File: config.mk
export PLATFORM = asap7
export DESIGN_NAME = tl_a_arb_2to1
export DESIGN_NICKNAME = d
export VERILOG_FILES = /design/src/rtl/tl_a_arb_2to1.sv
export SDC_FILE = /design/constraint.sdc
export NUM_CORES = 1
export LEC_CHECK = 0
export ABC_AREA = 1
export BUFFER_PORTS_ARGS = -buffer_cell BUFx2_ASAP7_75t_R
export CAP_MARGIN = 20
export CORE_AREA = 1.5 1.5 19.7 19.9
export CORNER = TC
export CTS_CLUSTER_DIAMETER = 5
export DETAILED_ROUTE_END_ITERATION = 6
export DIE_AREA = 0 0 21.2 21.4
export PLACE_DENSITY = 0.47
export REMOVE_ABC_BUFFERS = 1
export SYNTH_ARGS = -nofsm -noshare
export SYNTH_HDL_FRONTEND = slang
export SYNTH_SLANG_ARGS = --single-unit
export TNS_END_PERCENT = 20
File: constraint.sdc
# times in ps, capacitances in fF
create_clock -name clock -period 485 [get_ports clock]
set_clock_uncertainty 20 [all_clocks]
set_input_delay 48.5 -clock clock [delete_from_list [all_inputs] [get_ports clock]]
set_output_delay 48.5 -clock clock [all_outputs]
set_load 1 [all_outputs]
File: src/rtl/tl_a_arb_2to1.sv
// Two-client TileLink-UL A-channel arbiter with source-routed D channel.
// Optional: define TL_A_ARB_ROUND_ROBIN_EN for round-robin arbitration.
module tl_a_arb_2to1 (
   input  logic        clock,
   input  logic        reset,
   // client 0 A channel
   output logic        auto_in0_a_ready,
   input  logic        auto_in0_a_valid,
   input  logic [2:0]  auto_in0_a_bits_opcode,
   input  logic [2:0]  auto_in0_a_bits_param,
   input  logic [3:0]  auto_in0_a_bits_size,
   input  logic [3:0]  auto_in0_a_bits_source,
   input  logic [30:0] auto_in0_a_bits_address,
   input  logic [7:0]  auto_in0_a_bits_mask,
   input  logic [63:0] auto_in0_a_bits_data,
   input  logic        auto_in0_a_bits_corrupt,
   // client 0 D channel
   input  logic        auto_in0_d_ready,
   output logic        auto_in0_d_valid,
   output logic [2:0]  auto_in0_d_bits_opcode,
   output logic [1:0]  auto_in0_d_bits_param,
   output logic [3:0]  auto_in0_d_bits_size,
   output logic [3:0]  auto_in0_d_bits_source,
   output logic        auto_in0_d_bits_sink,
   output logic        auto_in0_d_bits_denied,
   output logic [63:0] auto_in0_d_bits_data,
   output logic        auto_in0_d_bits_corrupt,
   // client 1 A channel
   output logic        auto_in1_a_ready,
   input  logic        auto_in1_a_valid,
   input  logic [2:0]  auto_in1_a_bits_opcode,
   input  logic [2:0]  auto_in1_a_bits_param,
   input  logic [3:0]  auto_in1_a_bits_size,
   input  logic [3:0]  auto_in1_a_bits_source,
   input  logic [30:0] auto_in1_a_bits_address,
   input  logic [7:0]  auto_in1_a_bits_mask,
   input  logic [63:0] auto_in1_a_bits_data,
   input  logic        auto_in1_a_bits_corrupt,
   // client 1 D channel
   input  logic        auto_in1_d_ready,
   output logic        auto_in1_d_valid,
   output logic [2:0]  auto_in1_d_bits_opcode,
   output logic [1:0]  auto_in1_d_bits_param,
   output logic [3:0]  auto_in1_d_bits_size,
   output logic [3:0]  auto_in1_d_bits_source,
   output logic        auto_in1_d_bits_sink,
   output logic        auto_in1_d_bits_denied,
   output logic [63:0] auto_in1_d_bits_data,
   output logic        auto_in1_d_bits_corrupt,
   // manager A channel
   input  logic        auto_out_a_ready,
   output logic        auto_out_a_valid,
   output logic [2:0]  auto_out_a_bits_opcode,
   output logic [2:0]  auto_out_a_bits_param,
   output logic [3:0]  auto_out_a_bits_size,
   output logic [4:0]  auto_out_a_bits_source,
   output logic [30:0] auto_out_a_bits_address,
   output logic [7:0]  auto_out_a_bits_mask,
   output logic [63:0] auto_out_a_bits_data,
   output logic        auto_out_a_bits_corrupt,
   // manager D channel
   output logic        auto_out_d_ready,
   input  logic        auto_out_d_valid,
   input  logic [2:0]  auto_out_d_bits_opcode,
   input  logic [1:0]  auto_out_d_bits_param,
   input  logic [3:0]  auto_out_d_bits_size,
   input  logic [4:0]  auto_out_d_bits_source,
   input  logic        auto_out_d_bits_sink,
   input  logic        auto_out_d_bits_denied,
   input  logic [63:0] auto_out_d_bits_data,
   input  logic        auto_out_d_bits_corrupt
);

   typedef enum logic {
      IDLE   = 1'b0,
      LOCKED = 1'b1
   } state_t;

   state_t      state_q;
   state_t      state_d;
   logic        grant_q;
   logic        grant_d;
   logic [2:0]  cnt_q;
   logic [2:0]  cnt_d;

   logic        grant;
   logic        idle_grant;
   logic        fire;
   logic        multi;
   logic [2:0]  beats_m1;

   // ---------------------------------------------------------------
   // Idle-state grant selection
   // ---------------------------------------------------------------
`ifdef TL_A_ARB_ROUND_ROBIN_EN
   logic ptr_q;
   logic ptr_d;

   // Pointed-to client wins a tie; a lone requester always wins.
   always_comb begin
      idle_grant = auto_in1_a_valid;
      if (auto_in0_a_valid && auto_in1_a_valid) begin
         idle_grant = ptr_q;
      end
   end

   // Pointer flips away from the client whose message just completed.
   always_comb begin
      ptr_d = ptr_q;
      if (fire && (state_d == IDLE)) begin
         ptr_d = ~grant;
      end
   end

   // Round-robin pointer register, client 0 preferred after reset.
   always_ff @(posedge clock) begin
      if (reset) begin
         ptr_q <= 1'b0;
      end else begin
         ptr_q <= ptr_d;
      end
   end
`else
   // Fixed priority: client 1 only wins when client 0 is not asking.
   assign idle_grant = ~auto_in0_a_valid & auto_in1_a_valid;
`endif

   assign grant = (state_q == LOCKED) ? grant_q : idle_grant;

   // ---------------------------------------------------------------
   // A channel mux (zero latency)
   // ---------------------------------------------------------------
   assign auto_out_a_valid =
      grant ? auto_in1_a_valid : auto_in0_a_valid;
   assign auto_out_a_bits_opcode =
      grant ? auto_in1_a_bits_opcode : auto_in0_a_bits_opcode;
   assign auto_out_a_bits_param =
      grant ? auto_in1_a_bits_param : auto_in0_a_bits_param;
   assign auto_out_a_bits_size =
      grant ? auto_in1_a_bits_size : auto_in0_a_bits_size;
   assign auto_out_a_bits_source = {
      grant,
      grant ? auto_in1_a_bits_source : auto_in0_a_bits_source
   };
   assign auto_out_a_bits_address =
      grant ? auto_in1_a_bits_address : auto_in0_a_bits_address;
   assign auto_out_a_bits_mask =
      grant ? auto_in1_a_bits_mask : auto_in0_a_bits_mask;
   assign auto_out_a_bits_data =
      grant ? auto_in1_a_bits_data : auto_in0_a_bits_data;
   assign auto_out_a_bits_corrupt =
      grant ? auto_in1_a_bits_corrupt : auto_in0_a_bits_corrupt;

   assign auto_in0_a_ready = ~grant & auto_out_a_ready;
   assign auto_in1_a_ready =  grant & auto_out_a_ready;

   assign fire = auto_out_a_valid & auto_out_a_ready;

   // Beats after the first for the message currently on the bus.
   always_comb begin
      multi = ((auto_out_a_bits_opcode == 3'd0) ||
               (auto_out_a_bits_opcode == 3'd1)) &&
              (auto_out_a_bits_size > 4'd3);
      case (auto_out_a_bits_size)
         4'd4:    beats_m1 = 3'd1;
         4'd5:    beats_m1 = 3'd3;
         default: beats_m1 = 3'd7;
      endcase
   end

   // ---------------------------------------------------------------
   // Grant lock FSM. In LOCKED, cnt==0 means the first beat has not
   // fired yet; otherwise cnt is the number of beats still to send.
   // ---------------------------------------------------------------

   // Next-state: hold grant until the message's last beat fires.
   always_comb begin
      state_d = state_q;
      grant_d = grant_q;
      cnt_d   = cnt_q;
      unique case (state_q)
         IDLE: begin
            grant_d = idle_grant;
            if (auto_out_a_valid) begin
               if (!fire) begin
                  state_d = LOCKED;
                  cnt_d   = 3'd0;
               end else if (multi) begin
                  state_d = LOCKED;
                  cnt_d   = beats_m1;
               end
            end
         end
         LOCKED: begin
            if (fire) begin
               if (cnt_q == 3'd0) begin
                  if (multi) begin
                     cnt_d = beats_m1;
                  end else begin
                     state_d = IDLE;
                  end
               end else if (cnt_q == 3'd1) begin
                  cnt_d   = 3'd0;
                  state_d = IDLE;
               end else begin
                  cnt_d = cnt_q - 3'd1;
               end
            end
         end
         default: begin
            state_d = IDLE;
            cnt_d   = 3'd0;
         end
      endcase
   end

   // State, grant and beat counter registers.
   always_ff @(posedge clock) begin
      if (reset) begin
         state_q <= IDLE;
         grant_q <= 1'b0;
         cnt_q   <= 3'd0;
      end else begin
         state_q <= state_d;
         grant_q <= grant_d;
         cnt_q   <= cnt_d;
      end
   end

   // ---------------------------------------------------------------
   // D channel routing by source MSB
   // ---------------------------------------------------------------
   assign auto_in0_d_valid =
      auto_out_d_valid & ~auto_out_d_bits_source[4];
   assign auto_in1_d_valid =
      auto_out_d_valid &  auto_out_d_bits_source[4];
   assign auto_out_d_ready = auto_out_d_bits_source[4] ?
      auto_in1_d_ready : auto_in0_d_ready;

   assign auto_in0_d_bits_opcode  = auto_out_d_bits_opcode;
   assign auto_in0_d_bits_param   = auto_out_d_bits_param;
   assign auto_in0_d_bits_size    = auto_out_d_bits_size;
   assign auto_in0_d_bits_source  = auto_out_d_bits_source[3:0];
   assign auto_in0_d_bits_sink    = auto_out_d_bits_sink;
   assign auto_in0_d_bits_denied  = auto_out_d_bits_denied;
   assign auto_in0_d_bits_data    = auto_out_d_bits_data;
   assign auto_in0_d_bits_corrupt = auto_out_d_bits_corrupt;

   assign auto_in1_d_bits_opcode  = auto_out_d_bits_opcode;
   assign auto_in1_d_bits_param   = auto_out_d_bits_param;
   assign auto_in1_d_bits_size    = auto_out_d_bits_size;
   assign auto_in1_d_bits_source  = auto_out_d_bits_source[3:0];
   assign auto_in1_d_bits_sink    = auto_out_d_bits_sink;
   assign auto_in1_d_bits_denied  = auto_out_d_bits_denied;
   assign auto_in1_d_bits_data    = auto_out_d_bits_data;
   assign auto_in1_d_bits_corrupt = auto_out_d_bits_corrupt;

endmodule
File: asap7_excerpts/config.mk
# Some lines of asap7/config.mk
# A value set with ?= is a default, which the design's own settings replace.
export DONT_USE_CELLS          = *x1p*_ASAP7* *xp*_ASAP7*
export DONT_USE_CELLS          += SDF* ICG*
export IO_PLACER_H             ?= M4
export IO_PLACER_V             ?= M5
export MIN_ROUTING_LAYER       ?= M2
export MIN_CLK_ROUTING_LAYER   ?= M4
export MAX_ROUTING_LAYER       ?= M7
File: asap7_excerpts/tech.lef
# Some lines of asap7/lef/asap7_tech_1x_201209.lef
LAYER M2
  TYPE ROUTING ;
  DIRECTION HORIZONTAL ;
  WIDTH 0.018 ;
  PITCH 0.045 0.036 ;
END M2
LAYER M3
  TYPE ROUTING ;
  DIRECTION VERTICAL ;
  PITCH 0.036 ;
  WIDTH 0.018 ;
END M3
LAYER M4
  TYPE ROUTING ;
  DIRECTION HORIZONTAL ;
  PITCH 0.048 ;
  WIDTH 0.024 ;
END M4
LAYER M5
  TYPE ROUTING ;
  DIRECTION VERTICAL ;
  PITCH 0.048 ;
  WIDTH 0.024 ;
END M5
LAYER M6
  TYPE ROUTING ;
  DIRECTION HORIZONTAL ;
  PITCH 0.064 ;
  WIDTH 0.032 ;
END M6
LAYER M7
  TYPE ROUTING ;
  DIRECTION VERTICAL ;
  PITCH 0.064 ;
  WIDTH 0.032 ;
  TYPE ROUTING ;
  DIRECTION VERTICAL ;
END M7
# Some lines of asap7/lef/asap7sc7p5t_28_R_1x_220121a.lef
SITE asap7sc7p5t
  CLASS CORE ;
  SIZE 0.054 BY 0.270 ;
END asap7sc7p5t
File: asap7_excerpts/setRC.tcl
# Some lines of asap7/setRC.tcl
# Resistance in kohm and capacitance in fF, per um of wire. Final timing uses extracted values instead.
set_layer_rc -layer M2 -resistance 4.62311E-02 -capacitance 1.84542E-01
set_layer_rc -layer M3 -resistance 3.63251E-02 -capacitance 1.53955E-01
set_layer_rc -layer M4 -resistance 2.03083E-02 -capacitance 1.89434E-01
set_layer_rc -layer M5 -resistance 1.93005E-02 -capacitance 1.71593E-01
set_layer_rc -layer M6 -resistance 1.18619E-02 -capacitance 1.76146E-01
set_layer_rc -layer M7 -resistance 1.25311E-02 -capacitance 1.47030E-01
set_wire_rc -signal -resistance 3.23151E-02 -capacitance 1.73323E-01
set_wire_rc -clock -resistance 5.13971E-02 -capacitance 1.44549E-01
File: asap7_excerpts/cells.lib
/* Parts of the Liberty data used for synthesis and timing (excerpt, values as in the source). It
   holds, for a selection of cell families, the type with the most instances after synthesis of run
   1. It also covers part of the worst setup path after synthesis of run 1. Delay tables are given
   for some arcs of that path. Further tables are examples, with their first few index points only.
   All files have the units and conditions of the first. Other cells, attributes and tables are
   omitted. */
/* asap7/lib/NLDM/asap7sc7p5t_AO_RVT_TT_nldm_211120.lib.gz */
library (asap7sc7p5t_AO_RVT_TT_nldm_211120) {
  delay_model : table_lookup;
  capacitive_load_unit (1,ff);
  leakage_power_unit : "1pW";
  time_unit : "1ps";
  voltage_unit : "1V";
  input_threshold_pct_fall : 50;
  input_threshold_pct_rise : 50;
  nom_temperature : 25;
  nom_voltage : 0.7;
  output_threshold_pct_fall : 50;
  output_threshold_pct_rise : 50;
  slew_lower_threshold_pct_fall : 10;
  slew_lower_threshold_pct_rise : 10;
  slew_upper_threshold_pct_fall : 90;
  slew_upper_threshold_pct_rise : 90;
  operating_conditions (PVT_0P7V_25C) {
    process : 1;
    temperature : 25;
    voltage : 0.7;
  }
  power_lut_template (power_template_7x7_x1) {
    variable_1 : input_transition_time;
    variable_2 : total_output_net_capacitance;
  }
  cell (AO21x1_ASAP7_75t_R) {
    area : 0.08748;
    leakage_power () {
      value : 121.333;
    }
    pin (Y) {
      direction : output;
      function : "(A1 * A2) + (B)";
      max_capacitance : 46.08;
      internal_power () {
        related_pin : "B";
        when : "(!A1 * !A2)";
        rise_power (power_template_7x7_x1) {
          index_1 ("5, 10, 20");
          index_2 ("0.72, 1.44");
          values ( \
            "0.101072, 0.105126", \
            "0.096912, 0.100737", \
            "0.092836, 0.0960597" \
          );
        }
      }
    }
    pin (A1) {
      direction : input;
      capacitance : 0.556025;
    }
    pin (A2) {
      direction : input;
      capacitance : 0.57002;
    }
    pin (B) {
      direction : input;
      capacitance : 0.570737;
    }
  }
}
/* asap7/lib/NLDM/asap7sc7p5t_INVBUF_RVT_TT_nldm_220122.lib.gz */
library (asap7sc7p5t_INVBUF_RVT_TT_nldm_211120) {
  lu_table_template (delay_template_7x7_x1) {
    variable_1 : input_net_transition;
    variable_2 : total_output_net_capacitance;
  }
  power_lut_template (power_template_7x7_x1) {
    variable_1 : input_transition_time;
    variable_2 : total_output_net_capacitance;
  }
  cell (BUFx2_ASAP7_75t_R) {
    area : 0.0729;
    leakage_power () {
      value : 136.426;
    }
    pin (Y) {
      direction : output;
      function : "A";
      max_capacitance : 92.16;
      timing () {
        related_pin : "A";
        timing_sense : positive_unate;
        timing_type : combinational;
        cell_fall (delay_template_7x7_x1) {
          index_1 ("5, 10, 20, 40, 80, 160, 320");
          index_2 ("1.44, 2.88, 5.76, 11.52, 23.04, 46.08, 92.16");
          values ( \
            "18.469, 21.5177, 26.7805, 36.4587, 55.2937, 92.8053, 167.651", \
            "20.1543, 23.2247, 28.4881, 38.1668, 57.0363, 94.5265, 169.396", \
            "23.8343, 26.8191, 32.0155, 41.7962, 60.6564, 98.2173, 173.081", \
            "30.2713, 33.4216, 38.7057, 48.4234, 67.1997, 104.667, 179.54", \
            "39.1506, 42.5447, 48.1008, 57.9234, 76.8625, 114.324, 189.127", \
            "51.4428, 55.2048, 61.1634, 71.2342, 90.1515, 127.804, 202.553", \
            "67.8243, 72.1925, 78.8022, 89.4095, 108.375, 145.638, 220.33" \
          );
        }
      }
      internal_power () {
        related_pin : "A";
        rise_power (power_template_7x7_x1) {
          index_1 ("5, 10");
          index_2 ("1.44, 2.88, 5.76");
          values ( \
            "0.173793, 0.182104, 0.189609", \
            "0.170148, 0.177769, 0.186268" \
          );
        }
      }
    }
    pin (A) {
      direction : input;
      capacitance : 0.534279;
    }
  }
  cell (INVx1_ASAP7_75t_R) {
    area : 0.04374;
    leakage_power () {
      value : 51.1588;
    }
    pin (Y) {
      direction : output;
      function : "!A";
      max_capacitance : 46.08;
    }
    pin (A) {
      direction : input;
      capacitance : 0.619928;
    }
  }
  cell (INVx5_ASAP7_75t_R) {
    area : 0.10206;
    pin (Y) {
      direction : output;
      function : "!A";
      max_capacitance : 184.32;
      timing () {
        related_pin : "A";
        timing_sense : negative_unate;
        timing_type : combinational;
        cell_fall (delay_template_7x7_x1) {
          index_1 ("5, 10, 20, 40, 80, 160, 320");
          index_2 ("2.88, 5.76, 11.52, 23.04, 46.08, 92.16, 184.32");
          values ( \
            "5.39867, 7.35245, 11.1407, 18.7391, 33.7975, 63.9166, 124.243", \
            "6.9175, 9.04748, 12.8291, 20.3205, 35.5168, 65.5972, 125.824", \
            "8.99907, 11.9048, 16.3926, 24.0205, 38.9911, 69.0751, 129.361", \
            "11.7272, 15.7942, 21.9666, 31.1393, 46.2684, 76.5042, 136.898", \
            "15.1485, 20.7386, 29.2722, 41.9583, 60.3366, 90.7784, 150.925", \
            "19.4751, 27.2404, 38.8749, 56.4584, 81.9166, 119.241, 180.032", \
            "24.3913, 35.0684, 51.1688, 75.0893, 110.139, 161.462, 236.435" \
          );
        }
      }
    }
    pin (A) {
      direction : input;
      capacitance : 2.90749;
    }
  }
}
/* asap7/lib/NLDM/asap7sc7p5t_SIMPLE_RVT_TT_nldm_211120.lib.gz */
library (asap7sc7p5t_SIMPLE_RVT_TT_nldm_211120) {
  lu_table_template (delay_template_7x7_x1) {
    variable_1 : input_net_transition;
    variable_2 : total_output_net_capacitance;
  }
  cell (AND3x1_ASAP7_75t_R) {
    area : 0.08748;
    leakage_power () {
      value : 100.76;
    }
    pin (Y) {
      direction : output;
      function : "(A * B * C)";
      max_capacitance : 46.08;
      timing () {
        related_pin : "C";
        timing_sense : positive_unate;
        timing_type : combinational;
        cell_fall (delay_template_7x7_x1) {
          index_1 ("5, 10, 20, 40, 80, 160, 320");
          index_2 ("0.72, 1.44, 2.88, 5.76, 11.52, 23.04, 46.08");
          values ( \
            "15.2217, 17.9227, 22.8361, 32.3047, 51.0386, 88.4037, 163.031", \
            "17.0598, 19.7513, 24.6789, 34.1354, 52.8242, 90.1979, 164.866", \
            "20.4921, 23.1757, 28.1149, 37.596, 56.3429, 93.7186, 168.351", \
            "25.9776, 28.7748, 33.8401, 43.3522, 62.1222, 99.5001, 174.129", \
            "33.5416, 36.483, 41.5734, 51.1135, 69.9449, 107.366, 182.001", \
            "43.6568, 46.8735, 52.1871, 61.8455, 80.6515, 118.115, 192.813", \
            "57.1916, 60.8755, 66.6782, 76.5294, 95.3139, 132.64, 207.373" \
          );
        }
      }
    }
    pin (A) {
      direction : input;
      capacitance : 0.589755;
    }
    pin (B) {
      direction : input;
      capacitance : 0.553015;
    }
    pin (C) {
      direction : input;
      capacitance : 0.55229;
    }
  }
}
Cells and area after synthesis of run 1, for the excerpt's cell types.
Cells by type: BUFx2 (number 197, area 14.361 sq um); AO21x1 (number 120, area 10.498 sq um); AND3x1 (number 113, area 9.885 sq um); INVx1 (number 17, area 0.744 sq um); INVx5 (number 1, area 0.102 sq um); types not in the excerpt (15) (number 73, area 9.302 sq um); all cells (number 521, area 44.892 sq um).

Cell delays on the worst setup path before layout of run 1. Ideal clock, no wire load.

Kind: reg-to-output. Launch clock arrival: 0.0 ps.

Arc by arc: DFFHQNx1 (timing arc CLK->QN, transitions rise->fall, slew at the input 0.0 ps, load 2.34 fF, arc delay 54.1 ps); BUFx12f (timing arc A->Y, transitions fall->fall, slew at the input 31.2 ps, load 10.60 fF, arc delay 27.0 ps); NOR2x2 (timing arc B->Y, transitions fall->rise, slew at the input 12.3 ps, load 11.35 fF, arc delay 30.3 ps); INVx5 (timing arc A->Y, transitions rise->fall, slew at the input 54.4 ps, load 3.49 fF, arc delay 13.9 ps); BUFx12f (timing arc A->Y, transitions fall->fall, slew at the input 15.8 ps, load 7.84 fF, arc delay 21.0 ps); BUFx2 (timing arc A->Y, transitions fall->fall, slew at the input 10.0 ps, load 5.36 fF, arc delay 27.7 ps); BUFx2 (timing arc A->Y, transitions fall->fall, slew at the input 22.3 ps, load 5.39 fF, arc delay 32.1 ps); AND3x1 (timing arc C->Y, transitions fall->fall, slew at the input 22.6 ps, load 0.57 fF, arc delay 20.7 ps); AO21x1 (timing arc B->Y, transitions fall->fall, slew at the input 7.6 ps, load 1.00 fF, arc delay 22.7 ps).

Arrival time: 249.5 ps. Data required time: 416.5 ps. Slack: 167.0 ps.

==> results of run 1 <==
==> final timing paths <==
check,start,endpoint
min reg2reg,cnt_q[2]$_SDFFE_PP0P_,cnt_q[2]$_SDFFE_PP0P_
min,reset,state_q$_SDFF_PP0_
max,state_q$_SDFF_PP0_,auto_out_a_bits_address[6]
max reg2reg,state_q$_SDFF_PP0_,cnt_q[1]$_SDFFE_PP0P_
==> per-layer routing <==
metal,part of all wire,track usage,up-vias
M7,0.00027,0,-
M6,0.078,0.0697,12
M5,0.20,0.0998,91
M4,0.34,0.175,502
M3,0.20,0.0798,664
M2,0.19,0.100,2415
M1,-,-,1960
==> report_power, final <==
part / internal [mW] / leakage, nW / switching, mW
Combinational: 0.102 / 49.4 / 0.0775
Clock: 0.0130 / 0.426 / 0.00594
Sequential: 0.0141 / 1.12 / 0.00261
==> worst reg2reg max path, stage by stage (launching register included) <==
cell	delay [ps]
DFFHQNx1_ASAP7_75t_R	98
NOR2x2_ASAP7_75t_R	57
INVx5_ASAP7_75t_R	43
NAND3x1_ASAP7_75t_R	19
NAND2x1_ASAP7_75t_R	25
INVx1_ASAP7_75t_R	18
NAND2x1_ASAP7_75t_R	19
NOR2x1_ASAP7_75t_R	18
NAND2x1_ASAP7_75t_R	15
NAND2x1_ASAP7_75t_R	11
AOI21x1_ASAP7_75t_R	12
==> cells in the final DEF (no fill, tap or decap), drive strengths merged, types with 6 or more instances in the layout <==
cell type,count
AOI21,10
NAND2,19
AND2,6
AND3,113
INV,21
BUF,379
AO21,120
NOR2,10
NAND3,6
OAI21,7
==> sequential cells by signal, indices dropped and copies added, names as in the netlist <==
signal and cells:
cnt_q 3, grant_q 1, state_q 1
==> cell type report <==
class                           count  share of cell area
Timing Repair Buffer              375               0.451
Multi-Input combinational cell    295               0.440
Tap cell                          134              0.0627
Sequential cell                     5              0.0234
Inverter                           21              0.0166
Clock buffer                        4             0.00608
==> cell families after synthesis <==
family          count (synthesis)  synth area share
simple gates                  155             0.325
flops                           5            0.0325
buf+inv                       221             0.356
compound gates                140             0.286
==> metrics by stage <==
| stage | total power [mW] | cell area, um2 |
|---|---|---|
| floorplan | 0.112 | 29.9 |
| global placement | 0.200 | 62.0 |
| detailed placement | 0.199 | 62.0 |
| CTS | 0.218 | 62.3 |
| global route | 0.227 | 62.3 |
| finish | 0.215 | 62.3 |
==> key figures, run 1 <==
Run status
  • Result of the run: complete, no violations

CTS
  • Library cell used as clock root buffer: BUFx4_ASAP7_75t_R
  • Number of H-tree levels: 1
  • Clock buffer depth: 2
  • Count of instances resized after the clock tree is built: 0
  • Clock net sink count: 5
  • Post-CTS Setup Bufs: 0
  • Clock tree from TritonCTS: done
  • # hold bufs at CTS: 0
  • Clock buffers created by TritonCTS: 3
  • Clock network latency to the later pin of the worst-skew pair: 46 ps
  • Post-CTS clock slew at the launch and capture registers of the worst setup and hold paths: 12 ps

Min path
  • HP Class: in2reg
  • Instance count along the most critical hold path: 2

Setup path
  • Buffer and inverter count on the worst path: 3
  • Cells on worst reg2reg path: 10
  • Worst Setup Start Kind: flip-flop
  • Stage delay of the slowest cell on the critical path: 98 ps
  • Slowest cell on crit path: DFFHQNx1_ASAP7_75t_R
  • Crit Path Max Fanout: 55
  • Critical Path Most Common Cell: NOR2x2_ASAP7_75t_R
  • Critical path cell sequence: NOR2x2, NOR2x2, INVx3, BUFx24, AO21x1, BUFx2
  • Data required time of the worst path: 417 ps
  • Kind of cell adding the most delay to the critical path: flip-flops
  • Crit path kind: reg2out
  • Capturing element type of the critical path: output port
  • Worst endpoint data arrival time: 394 ps
  • Setup slack on the worst flop-to-flop path: 118 ps
  • Critical path depth in cells: 6

Routing
  • Average routed wire per standard cell: 4.49 um
  • Wire length the detailed router placed on M2: 701 um
  • Via density: 6.77
  • Detail Route Antenna Nets: 0
  • DR DRC count: 0
  • Total via count in the routed design: 5644
  • Drt pass-1 iters: 3
  • Routed wire length: 3740 um
  • Total M3 wirelength after detailed routing: 736 um
  • Number of DRC violations after detailed-routing iteration 0: 140
  • Routed wire length on M4: 1270 um

Place
  • HPWL Detailed: 3400 um
  • Number of placed cells counting well taps: 830
  • Routability congestion estimate from global placement: 0.621
  • Number of buffer cells added on primary ports: 369
  • Pre-CTS setup slack: 85.7 ps

Finish
  • Final Core Density: 0.190
  • Flip-flop and latch area: 1.46 um2
  • Number of fill cells: 1501
  • Number of standard cells in the layout, taps in and fillers out: 834
  • Antenna diode count: 0
  • Layout overhead on the synthesized area: 38.9%
  • Area of combinational cells with multiple inputs: 27.4 um2
  • Fraction of final layout cells with drive strength greater than 1: 0.570
  • Final Net Count: 1026

Timing
  • Post-Route Setup TNS: 0 ps
  • Max Slew Vio Count: 0
  • Crit share post-route: 0.953
  • Transition time of the tightest slew-check pin: 151 ps
  • Hold slack: 3.00 ps
  • Final min period: 462 ps
  • Relative slew slack: 0.529
  • Total setup violations reported at the end of the flow: 0
  • Worst setup margin: 22.7 ps
  • Max Clk Rate: 2160 MHz
  • Setup repair after global routing missed its margin: false
  • Hold violation total from the final report: 0

Global route
  • Wire length of the first global-routing pass: 4750 um
  • Global router's overall resource usage: 0.0934
  • Global route overflow: 0
  • Via count of the first global-routing pass: 5282
  • Largest net degree at the start of global routing: 61

Logic synthesis
  • Synth async-reset ratio: 0
  • Synth Cell Area: 44.9 um2
  • Fraction of synthesized cell area taken by the top area cell type: 0.320
  • Share of the yosys chip area belonging to registers: 0.0325
  • Library cell occupying the most area in the post-synthesis netlist: BUFx2_ASAP7_75t_R
  • Yosys cell types: 20
  • Count of synthesis-stage warnings from yosys: 1
  • Post-synthesis register bit count: 5
  • Most instantiated library cell after synthesis: BUFx2_ASAP7_75t_R
  • Main synth FF type: DFFHQNx1_ASAP7_75t_R
  • Mean cell area of the mapped netlist: 0.0862 um2
  • Leading post-synthesis cells by instance count: BUFx2_ASAP7_75t_R (197), AO21x1_ASAP7_75t_R (120), AND3x1_ASAP7_75t_R (113), INVx1_ASAP7_75t_R (17), NAND2x1_ASAP7_75t_R (15)
  • Number of standard cells after synthesis: 521
  • Ranking of synthesized cells by area: BUFx2_ASAP7_75t_R (32%), AO21x1_ASAP7_75t_R (23%), AND3x1_ASAP7_75t_R (22%), DFFHQNx1_ASAP7_75t_R (3.2%), NAND2x1_ASAP7_75t_R (2.9%)

Flow run
  • Max-cap violation count: 0

Floorplanning
  • Total number of placement rows: 67
  • Effective utilization at floorplan: 0.137
  • Height of the die: 21.4 um
  • Top-level port count: 610
  • Die width: 21.2 um
  • Core outline area: 328 um2
  • Die outline area: 454 um2

Power
  • Power per standard cell area: 3450 mW/mm2
  • Leakage power of the design: 50.9 nW
  • Peak supply drop: 0.702 mV
No activity file was read; power rests on OpenSTA's default activity.
==> run 2: changes to the inputs <==
--- a/config.mk
+++ b/config.mk
@@ -5,14 +5,13 @@
 export SDC_FILE = /design/constraint.sdc
 export NUM_CORES = 1
 export LEC_CHECK = 0
-export ABC_AREA = 1
 export BUFFER_PORTS_ARGS = -buffer_cell BUFx2_ASAP7_75t_R
 export CAP_MARGIN = 20
-export CORE_AREA = 1.5 1.5 19.7 19.9
+export CORE_AREA = 1.5 1.5 19.6 19.8
 export CORNER = TC
 export CTS_CLUSTER_DIAMETER = 5
 export DETAILED_ROUTE_END_ITERATION = 6
-export DIE_AREA = 0 0 21.2 21.4
+export DIE_AREA = 0 0 21.1 21.3
 export PLACE_DENSITY = 0.47
 export REMOVE_ABC_BUFFERS = 1
 export SYNTH_ARGS = -nofsm -noshare
==> run 2 against run 1 <==
Cell count is 2.6% lower. Fmax up 3.3%. Routed wire length grew 1.7%. Critical path type unchanged. Largest cell class unchanged. Highest routed layer unchanged.
==> key figures, run 2 <==
Run status
  • Result of the run: complete, no violations

Floorplanning
  • Height of the die: 21.3 um (-0.47%)
  • Effective utilization at floorplan: 0.128 (-0.00830)
  • Total number of placement rows: 67 (unchanged)
  • Die width: 21.1 um (-0.47%)
  • Die outline area: 449 um2 (-0.94%)
  • Top-level port count: 610 (unchanged)
  • Core outline area: 326 um2 (-0.60%)

Power
  • Combinational fraction of design power: 0.826 (-0.008)
  • Sequential share of power: 0.081 (+0.003)
  • Internal power of the cells: 0.128 mW (-1.2%)
  • NetSw: 0.0706 mW (-18%)
  • Clock network power share: 0.093 (+0.005)
  • Power per standard cell area: 3320 mW/mm2 (-4.0%)
  • Peak supply drop: 0.794 mV (+13%)
  • Switching part of the total power: 0.356 (-0.0435)
  • Leakage power of the design: 49.6 nW (-2.6%)

Logic synthesis
  • Post-synthesis register bit count: 5 (unchanged)
  • Most instantiated library cell after synthesis: BUFx2_ASAP7_75t_R
  • Library cell occupying the most area in the post-synthesis netlist: BUFx2_ASAP7_75t_R
  • Leading post-synthesis cells by instance count: BUFx2_ASAP7_75t_R (188), AND2x2_ASAP7_75t_R (127), AO21x1_ASAP7_75t_R (122), INVx1_ASAP7_75t_R (8), OA21x2_ASAP7_75t_R (6)
  • Main synth FF type: DFFHQNx1_ASAP7_75t_R
  • Mean cell area of the mapped netlist: 0.0855 um2 (-0.72%)
  • Fraction of synthesized cell area taken by the top area cell type: 0.327 (+0.00705)
  • Count of synthesis-stage warnings from yosys: 1 (unchanged)
  • Number of standard cells after synthesis: 490 (-6.0%)
  • Share of the yosys chip area belonging to registers: 0.0348 (+0.00230)
  • Post-synthesis adder-cell area fraction: 0 (unchanged)
  • Area share of xor/xnor cells in the synthesized design: 0 (unchanged)
  • Area fraction in compound gates after synthesis: 0.318 (+0.0318)
  • Synth async-reset ratio: 0 (unchanged)
  • Ranking of synthesized cells by area: BUFx2_ASAP7_75t_R (33%), AND2x2_ASAP7_75t_R (27%), AO21x1_ASAP7_75t_R (25%), DFFHQNx1_ASAP7_75t_R (3.5%), AOI221x1_ASAP7_75t_R (1.5%)
  • Largest family of logic cells by synthesized area: buffers and inverters
  • Share of synthesized cell area in and, or, nand and nor gates: 0.306 (-0.0197)
  • Yosys cell types: 25 (+25%)
  • Synth Cell Area: 41.9 um2 (-6.6%)

Place
  • Number of placed cells counting well taps: 808 (-2.7%)
  • Post-DP Area: 59.4 um2 (-4.1%)
  • Routability congestion estimate from global placement: 0.623 (+0.32%)
  • Number of buffer cells added on primary ports: 369 (unchanged)
  • HPWL Detailed: 3520 um (+3.5%)

Timing
  • Final min period: 448 ps (-14.6 ps)
  • Setup repair after global routing missed its margin: false
  • Max Slew Vio Count: 0 (unchanged)
  • Transition time of the tightest slew-check pin: 173 ps (+22.3 ps)
  • Relative slew slack: 0.459 (-0.0698)
  • Max Clk Rate: 2230 MHz (+3.3%)
  • Hold slack: 3.53 ps (+0.532 ps)
  • Hold violation total from the final report: 0 (unchanged)
  • Total setup violations reported at the end of the flow: 0 (unchanged)
  • Crit share post-route: 0.923 (-0.0301)

Global route
  • Global-route track usage on M3: 0.0775 (-0.00232)
  • Largest net degree at the start of global routing: 72 (+18%)
  • Global-route layer with the greatest usage: M4
  • M4 track demand over resource in global routing: 0.180 (+0.00460)
  • Global Route M2 Usage: 0.0974 (-0.00298)
  • Wire length of the first global-routing pass: 4750 um (+0.11%)
  • Via count of the first global-routing pass: 4742 (-10%)
  • Global route overflow: 0 (unchanged)
  • Global router's overall resource usage: 0.0959 (+0.00253)

Min path
  • Instance count along the most critical hold path: 2 (unchanged)
  • Worst min-delay path endpoint: state_q$_SDFF_PP0_
  • HP Class: in2reg
  • Min-delay src: reset

Setup path
  • Data required time of the worst path: 417 ps (about the same)
  • Kind of cell adding the most delay to the critical path: simple AND/OR/NAND/NOR gates
  • Source of the worst register-to-register timing path: state_q$_SDFF_PP0_
  • Crit path kind: reg2out
  • Capturing element type of the critical path: output port
  • Worst Setup Start Kind: flip-flop
  • Cells on worst reg2reg path: 7 (-3)
  • Reg2Reg Capture Point: cnt_q[1]$_SDFFE_PP0P_
  • Buffer and inverter count on the worst path: 2 (-1)
  • Worst endpoint data arrival time: 379 ps (-15 ps)
  • Crit Path Max Fanout: 71 (+29%)
  • Slowest cell on crit path: DFFHQNx1_ASAP7_75t_R
  • Critical path cell sequence: OR2x2, OA31x2, BUFx6f, AND2x2, AO21x1, BUFx2
  • Setup slack on the worst flop-to-flop path: 116 ps (-2 ps)
  • Stage delay of the slowest cell on the critical path: 84 ps (-14 ps)

Routing
  • Average routed wire per standard cell: 4.69 um (+4.5%)
  • DR DRC count: 0 (unchanged)
  • Routed wire length: 3810 um (+1.7%)
  • Total via count in the routed design: 5219 (-7.5%)
  • Number of DRC violations after detailed-routing iteration 0: 88 (-37%)
  • Via density: 6.43 (-5.0%)
  • Drt pass-1 iters: 3 (unchanged)
  • Detail Route Antenna Nets: 0 (unchanged)

Finish
  • Final Net Count: 1004 (-2.1%)
  • Number of standard cells in the layout, taps in and fillers out: 812 (-2.6%)
  • Antenna diode count: 0 (unchanged)
  • Max reg flops: 3 (unchanged)
  • Layout overhead on the synthesized area: 42.6%
  • Most common cell after layout, fill and taps aside: BUFx2_ASAP7_75t_R
  • Fraction of final layout cells with drive strength greater than 1: 0.767 (+0.197)
  • Finished Cell Area: 59.8 um2 (-4.1%)
  • Highest-count cells in the layout ignoring fill and taps: BUFx2_ASAP7_75t_R (370), AND2x2_ASAP7_75t_R (127), AO21x1_ASAP7_75t_R (122), INVx1_ASAP7_75t_R (8), OA21x2_ASAP7_75t_R (6)
  • Register ranked first by flip-flop count: cnt_q
  • Top flop regs: cnt_q x3, grant_q x1, state_q x1

CTS
  • Post-CTS clock slew at the launch and capture registers of the worst setup and hold paths: 11 ps (about the same)
  • Library cell used as clock root buffer: BUFx4_ASAP7_75t_R
  • Number of H-tree levels: 1 (unchanged)
  • Clock network latency to the later pin of the worst-skew pair: 45 ps (about the same)
  • Clock tree from TritonCTS: done
  • Post-CTS Setup Bufs: 0 (unchanged)
  • Clock net sink count: 5 (unchanged)
  • # hold bufs at CTS: 0 (unchanged)
  • Clock buffer depth: 2 (unchanged)
  • Clock buffers created by TritonCTS: 3 (unchanged)
  • Count of instances resized after the clock tree is built: 0 (unchanged)

Flow run
  • Max-cap violation count: 0 (unchanged)
==> run 2: cell count changes after synthesis, sizes merged, moves of 4 or more <==
| cell | delta |
|---|---|
| BUF | -11 |
| NAND3 | -5 |
| AND2 | +121 |
| OR2 | +4 |
| OR4 | +4 |
| AOI21 | -8 |
| OA21 | +4 |
| NAND2 | -17 |
| AND3 | -113 |
| NOR2 | -6 |
| OAI21 | -6 |
| INV | -11 |
==> run 2: final cells by class <==
type                            instances  area [um2]
Fill cell                            1460         266
Timing Repair Buffer                  373        27.4
Multi-Input combinational cell        286        26.1
Tap cell                              134        3.91
Sequential cell                         5        1.46
Inverter                               10       0.481
Clock buffer                            4       0.379
==> run 2: layer usage <==
metal / vias to the layer above / wire length [um]
M1: 1815 / -
M5: 92 / 891
M4: 467 / 1300
M3: 669 / 683
M2: 2166 / 675
M6: 10 / 253
M7: - / 1
==> run 2: kinds of logic after synthesis <==
family / after synthesis
buf+inv: 199
simple gates: 145
compound gates: 141
flops: 5
==> run 2: worst max-delay path by stage <==
stage / startpoint / end / slack (ps) / cells past startpoint
4_1_cts: state_q$_SDFF_PP0_ / auto_out_a_bits_data[61] / 56 / 6
6_report: state_q$_SDFF_PP0_ / auto_out_a_bits_address[4] / 37 / 6
3_5_place_dp: state_q$_SDFF_PP0_ / auto_out_a_bits_data[63] / 105 / 6
5_1_grt: state_q$_SDFF_PP0_ / auto_out_a_bits_data[24] / 31 / 6
3_3_place_gp: state_q$_SDFF_PP0_ / auto_out_a_bits_data[63] / 108 / 6
2_1_floorplan: state_q$_SDFF_PP0_ / cnt_q[1]$_SDFFE_PP0P_ / -156 / 7
==> run 2: power groups by stage <==
stage | clock, mW | combinational [mW] | sequential, mW
after global placement | 0 | 0.166 | 0.0162
after detailed placement | 0 | 0.165 | 0.0163
after CTS | 0.0185 | 0.166 | 0.0160
after floorplan | 0 | 0.0842 | 0.0161
after global routing | 0.0192 | 0.173 | 0.0161
final | 0.0184 | 0.164 | 0.0160
==> run 2: metrics by stage <==
stage,TNS (ps),worst slack (ps),total power [mW],util
6_report,0,37.3,0.198,0.183
5_1_grt,0,30.6,0.208,0.183
4_1_cts,0,56.2,0.200,0.183
3_5_place_dp,0,105,0.182,0.182
3_3_place_gp,0,108,0.182,0.182
2_1_floorplan,-10747,-156,0.100,-
==> run 3: changes to the inputs <==
--- a/config.mk
+++ b/config.mk
@@ -9,6 +9,7 @@
 export CAP_MARGIN = 20
 export CORE_AREA = 1.5 1.5 19.6 19.8
 export CORNER = TC
+export CTS_BUF_LIST = BUFx4_ASAP7_75t_R
 export CTS_CLUSTER_DIAMETER = 5
 export DETAILED_ROUTE_END_ITERATION = 6
 export DIE_AREA = 0 0 21.1 21.3
==> run 3 against run 2 <==
Total power rose by 0.82%. Cell count did not move. Fmax fell by 0.70%. Critical path type unchanged. Die area did not move. Clock power rose by 9%. Combinational power barely moved. Via count barely moved. Clock-buffer cell count did not move. Worst setup slack got worse by 3.1 ps. Non-clock buffer count did not move. Sequential power barely moved. Register-to-register slack got worse by 4 ps.
==> key figures, run 3 (synthesized netlist as in run 2, its figures left out) <==
Run status
  • Result of the run: complete, no violations

Floorplanning
  • Core outline area: 326 um2 (unchanged)
  • Total number of placement rows: 67 (unchanged)
  • Height of the die: 21.3 um (unchanged)
  • Die width: 21.1 um (unchanged)
  • Top-level port count: 610 (unchanged)
  • Die outline area: 449 um2 (unchanged)
  • Effective utilization at floorplan: 0.128 (unchanged)

CTS
  • Post-CTS Setup Bufs: 0 (unchanged)
  • Clock tree from TritonCTS: done
  • Number of H-tree levels: 1 (unchanged)
  • Library cell used as clock root buffer: BUFx4_ASAP7_75t_R
  • Clock net sink count: 5 (unchanged)
  • Clock buffer depth: 2 (unchanged)
  • Clock network latency to the later pin of the worst-skew pair: 45 ps (about the same)
  • Post-CTS clock slew at the launch and capture registers of the worst setup and hold paths: 12 ps (about the same)
  • Clock buffers created by TritonCTS: 3 (unchanged)
  • Count of instances resized after the clock tree is built: 0 (unchanged)
  • # hold bufs at CTS: 0 (unchanged)

Finish
  • Max reg flops: 3 (unchanged)
  • Finished Cell Area: 59.8 um2 (about the same)
  • Layout overhead on the synthesized area: 42.7% (about the same)
  • Register ranked first by flip-flop count: cnt_q
  • Highest-count cells in the layout ignoring fill and taps: BUFx2_ASAP7_75t_R (369), AND2x2_ASAP7_75t_R (127), AO21x1_ASAP7_75t_R (122), INVx1_ASAP7_75t_R (8), OA21x2_ASAP7_75t_R (6)
  • Antenna diode count: 0 (unchanged)
  • Top flop regs: cnt_q x3, grant_q x1, state_q x1
  • Most common cell after layout, fill and taps aside: BUFx2_ASAP7_75t_R
  • Final Net Count: 1004 (unchanged)
  • Number of fill cells: 1461 (+0.068%)
  • Fraction of final layout cells with drive strength greater than 1: 0.767 (unchanged)

Routing
  • Detail Route Antenna Nets: 0 (unchanged)
  • Routed wire length: 3810 um (unchanged)
  • Number of DRC violations after detailed-routing iteration 0: 91 (+3.4%)
  • Drt pass-1 iters: 3 (unchanged)
  • Total via count in the routed design: 5223 (+0.077%)
  • Via density: 6.43 (about the same)
  • Total M3 wirelength after detailed routing: 684 um (+0.15%)
  • Wire length the detailed router placed on M2: 675 um (unchanged)
  • Routed wire length on M4: 1300 um (about the same)
  • Average routed wire per standard cell: 4.69 um (unchanged)
  • DR DRC count: 0 (unchanged)

Power
  • Power per standard cell area: 3340 mW/mm2 (+0.77%)
  • Total Power: 0.200 mW (+0.82%)
  • Leakage power of the design: 49.6 nW (+0.10%)
  • Peak supply drop: 0.938 mV (+18%)

Setup path
  • Worst Setup Start Kind: flip-flop
  • Crit Path Max Fanout: 71 (unchanged)
  • Capturing element type of the critical path: output port
  • Data required time of the worst path: 417 ps (about the same)
  • Worst endpoint data arrival time: 382 ps (+3 ps)
  • Crit path kind: reg2out

Timing
  • Max Slew Vio Count: 0 (unchanged)
  • Total setup violations reported at the end of the flow: 0 (unchanged)
  • Max Clk Rate: 2220 MHz (-0.70%)
  • Setup repair after global routing missed its margin: false
  • Transition time of the tightest slew-check pin: 181 ps (+8.28 ps)
  • Crit share post-route: 0.930 (+0.00647)
  • Relative slew slack: 0.433 (-0.0259)
  • Post-Route Setup TNS: 0 ps (unchanged)
  • Final min period: 451 ps (+3.14 ps)
  • Hold violation total from the final report: 0 (unchanged)

Place
  • Routability congestion estimate from global placement: 0.623 (unchanged)
  • HPWL Detailed: 3520 um (unchanged)
  • Post-DP Area: 59.4 um2 (unchanged)
  • Number of buffer cells added on primary ports: 369 (unchanged)

Min path
  • HP Class: in2reg

Global route
  • Via count of the first global-routing pass: 4742 (unchanged)
  • Largest net degree at the start of global routing: 72 (unchanged)
  • Wire length of the first global-routing pass: 4750 um (about the same)
  • Global route overflow: 0 (unchanged)
  • Global router's overall resource usage: 0.0959 (about the same)

Flow run
  • Max-cap violation count: 0 (unchanged)
==> run 3: changes by cell type in the layout (fill, tap and decap cells not counted) <==
cell / change
BUFx2_ASAP7_75t_R: -1
BUFx4_ASAP7_75t_R: +1
==> run 3: report_power, final <==
group | internal [mW] | total [mW] | switching (mW)
logic | 0.101 | 0.164 | 0.0631
registers | 0.0139 | 0.0160 | 0.00207
clock network | 0.0146 | 0.0200 | 0.00544
==> run 3: final timing paths <==
check                                            from                          to  slack [ps]  cells past startpoint
worst min register to register  cnt_q[2]$_SDFFE_PP0P_       cnt_q[2]$_SDFFE_PP0P_          47                      1
worst max-delay path               state_q$_SDFF_PP0_  auto_out_a_bits_address[4]          34                      6
worst max register to register     state_q$_SDFF_PP0_       cnt_q[1]$_SDFFE_PP0P_         113                      7
worst min-delay path                            reset          state_q$_SDFF_PP0_           4                      2
==> run 3: layer usage <==
layer | vias up | share of wire | GRT usage
M1 | 1815 | - | -
M2 | 2173 | 0.18 | 0.0973
M3 | 666 | 0.18 | 0.0775
M4 | 467 | 0.34 | 0.180
M5 | 92 | 0.23 | 0.123
M6 | 10 | 0.066 | 0.0598
M7 | - | 0.00026 | 0
==> run 3: cell type report <==
class,instances,area [um2],area share
Tap cell,134,3.91,0.0653
Multi-Input combinational cell,286,26.1,0.437
Inverter,10,0.481,0.00804
Timing Repair Buffer,373,27.4,0.459
Sequential cell,5,1.46,0.0244
Clock buffer,4,0.408,0.00683
==> run 3: critical path, cell delays in order, from the launching register on <==
cell,delay (ps)
DFFHQNx1_ASAP7_75t_R,84
OR2x2_ASAP7_75t_R,39
OA31x2_ASAP7_75t_R,34
BUFx6f_ASAP7_75t_R,28
AND2x2_ASAP7_75t_R,52
AO21x1_ASAP7_75t_R,24
BUFx2_ASAP7_75t_R,21
==> run 3: stage by stage <==
step / instances / setup WS, ps / hold slack [ps] / utilization
2_1_floorplan: 301 / -156 / 23.2 / -
3_3_place_gp: 808 / 108 / 44.8 / 0.182
3_5_place_dp: 808 / 105 / 46.1 / 0.182
4_1_cts: 812 / 56.2 / 3.54 / 0.183
5_1_grt: 812 / 30.7 / 5.83 / 0.183
6_report: 812 / 34.2 / 3.59 / 0.183
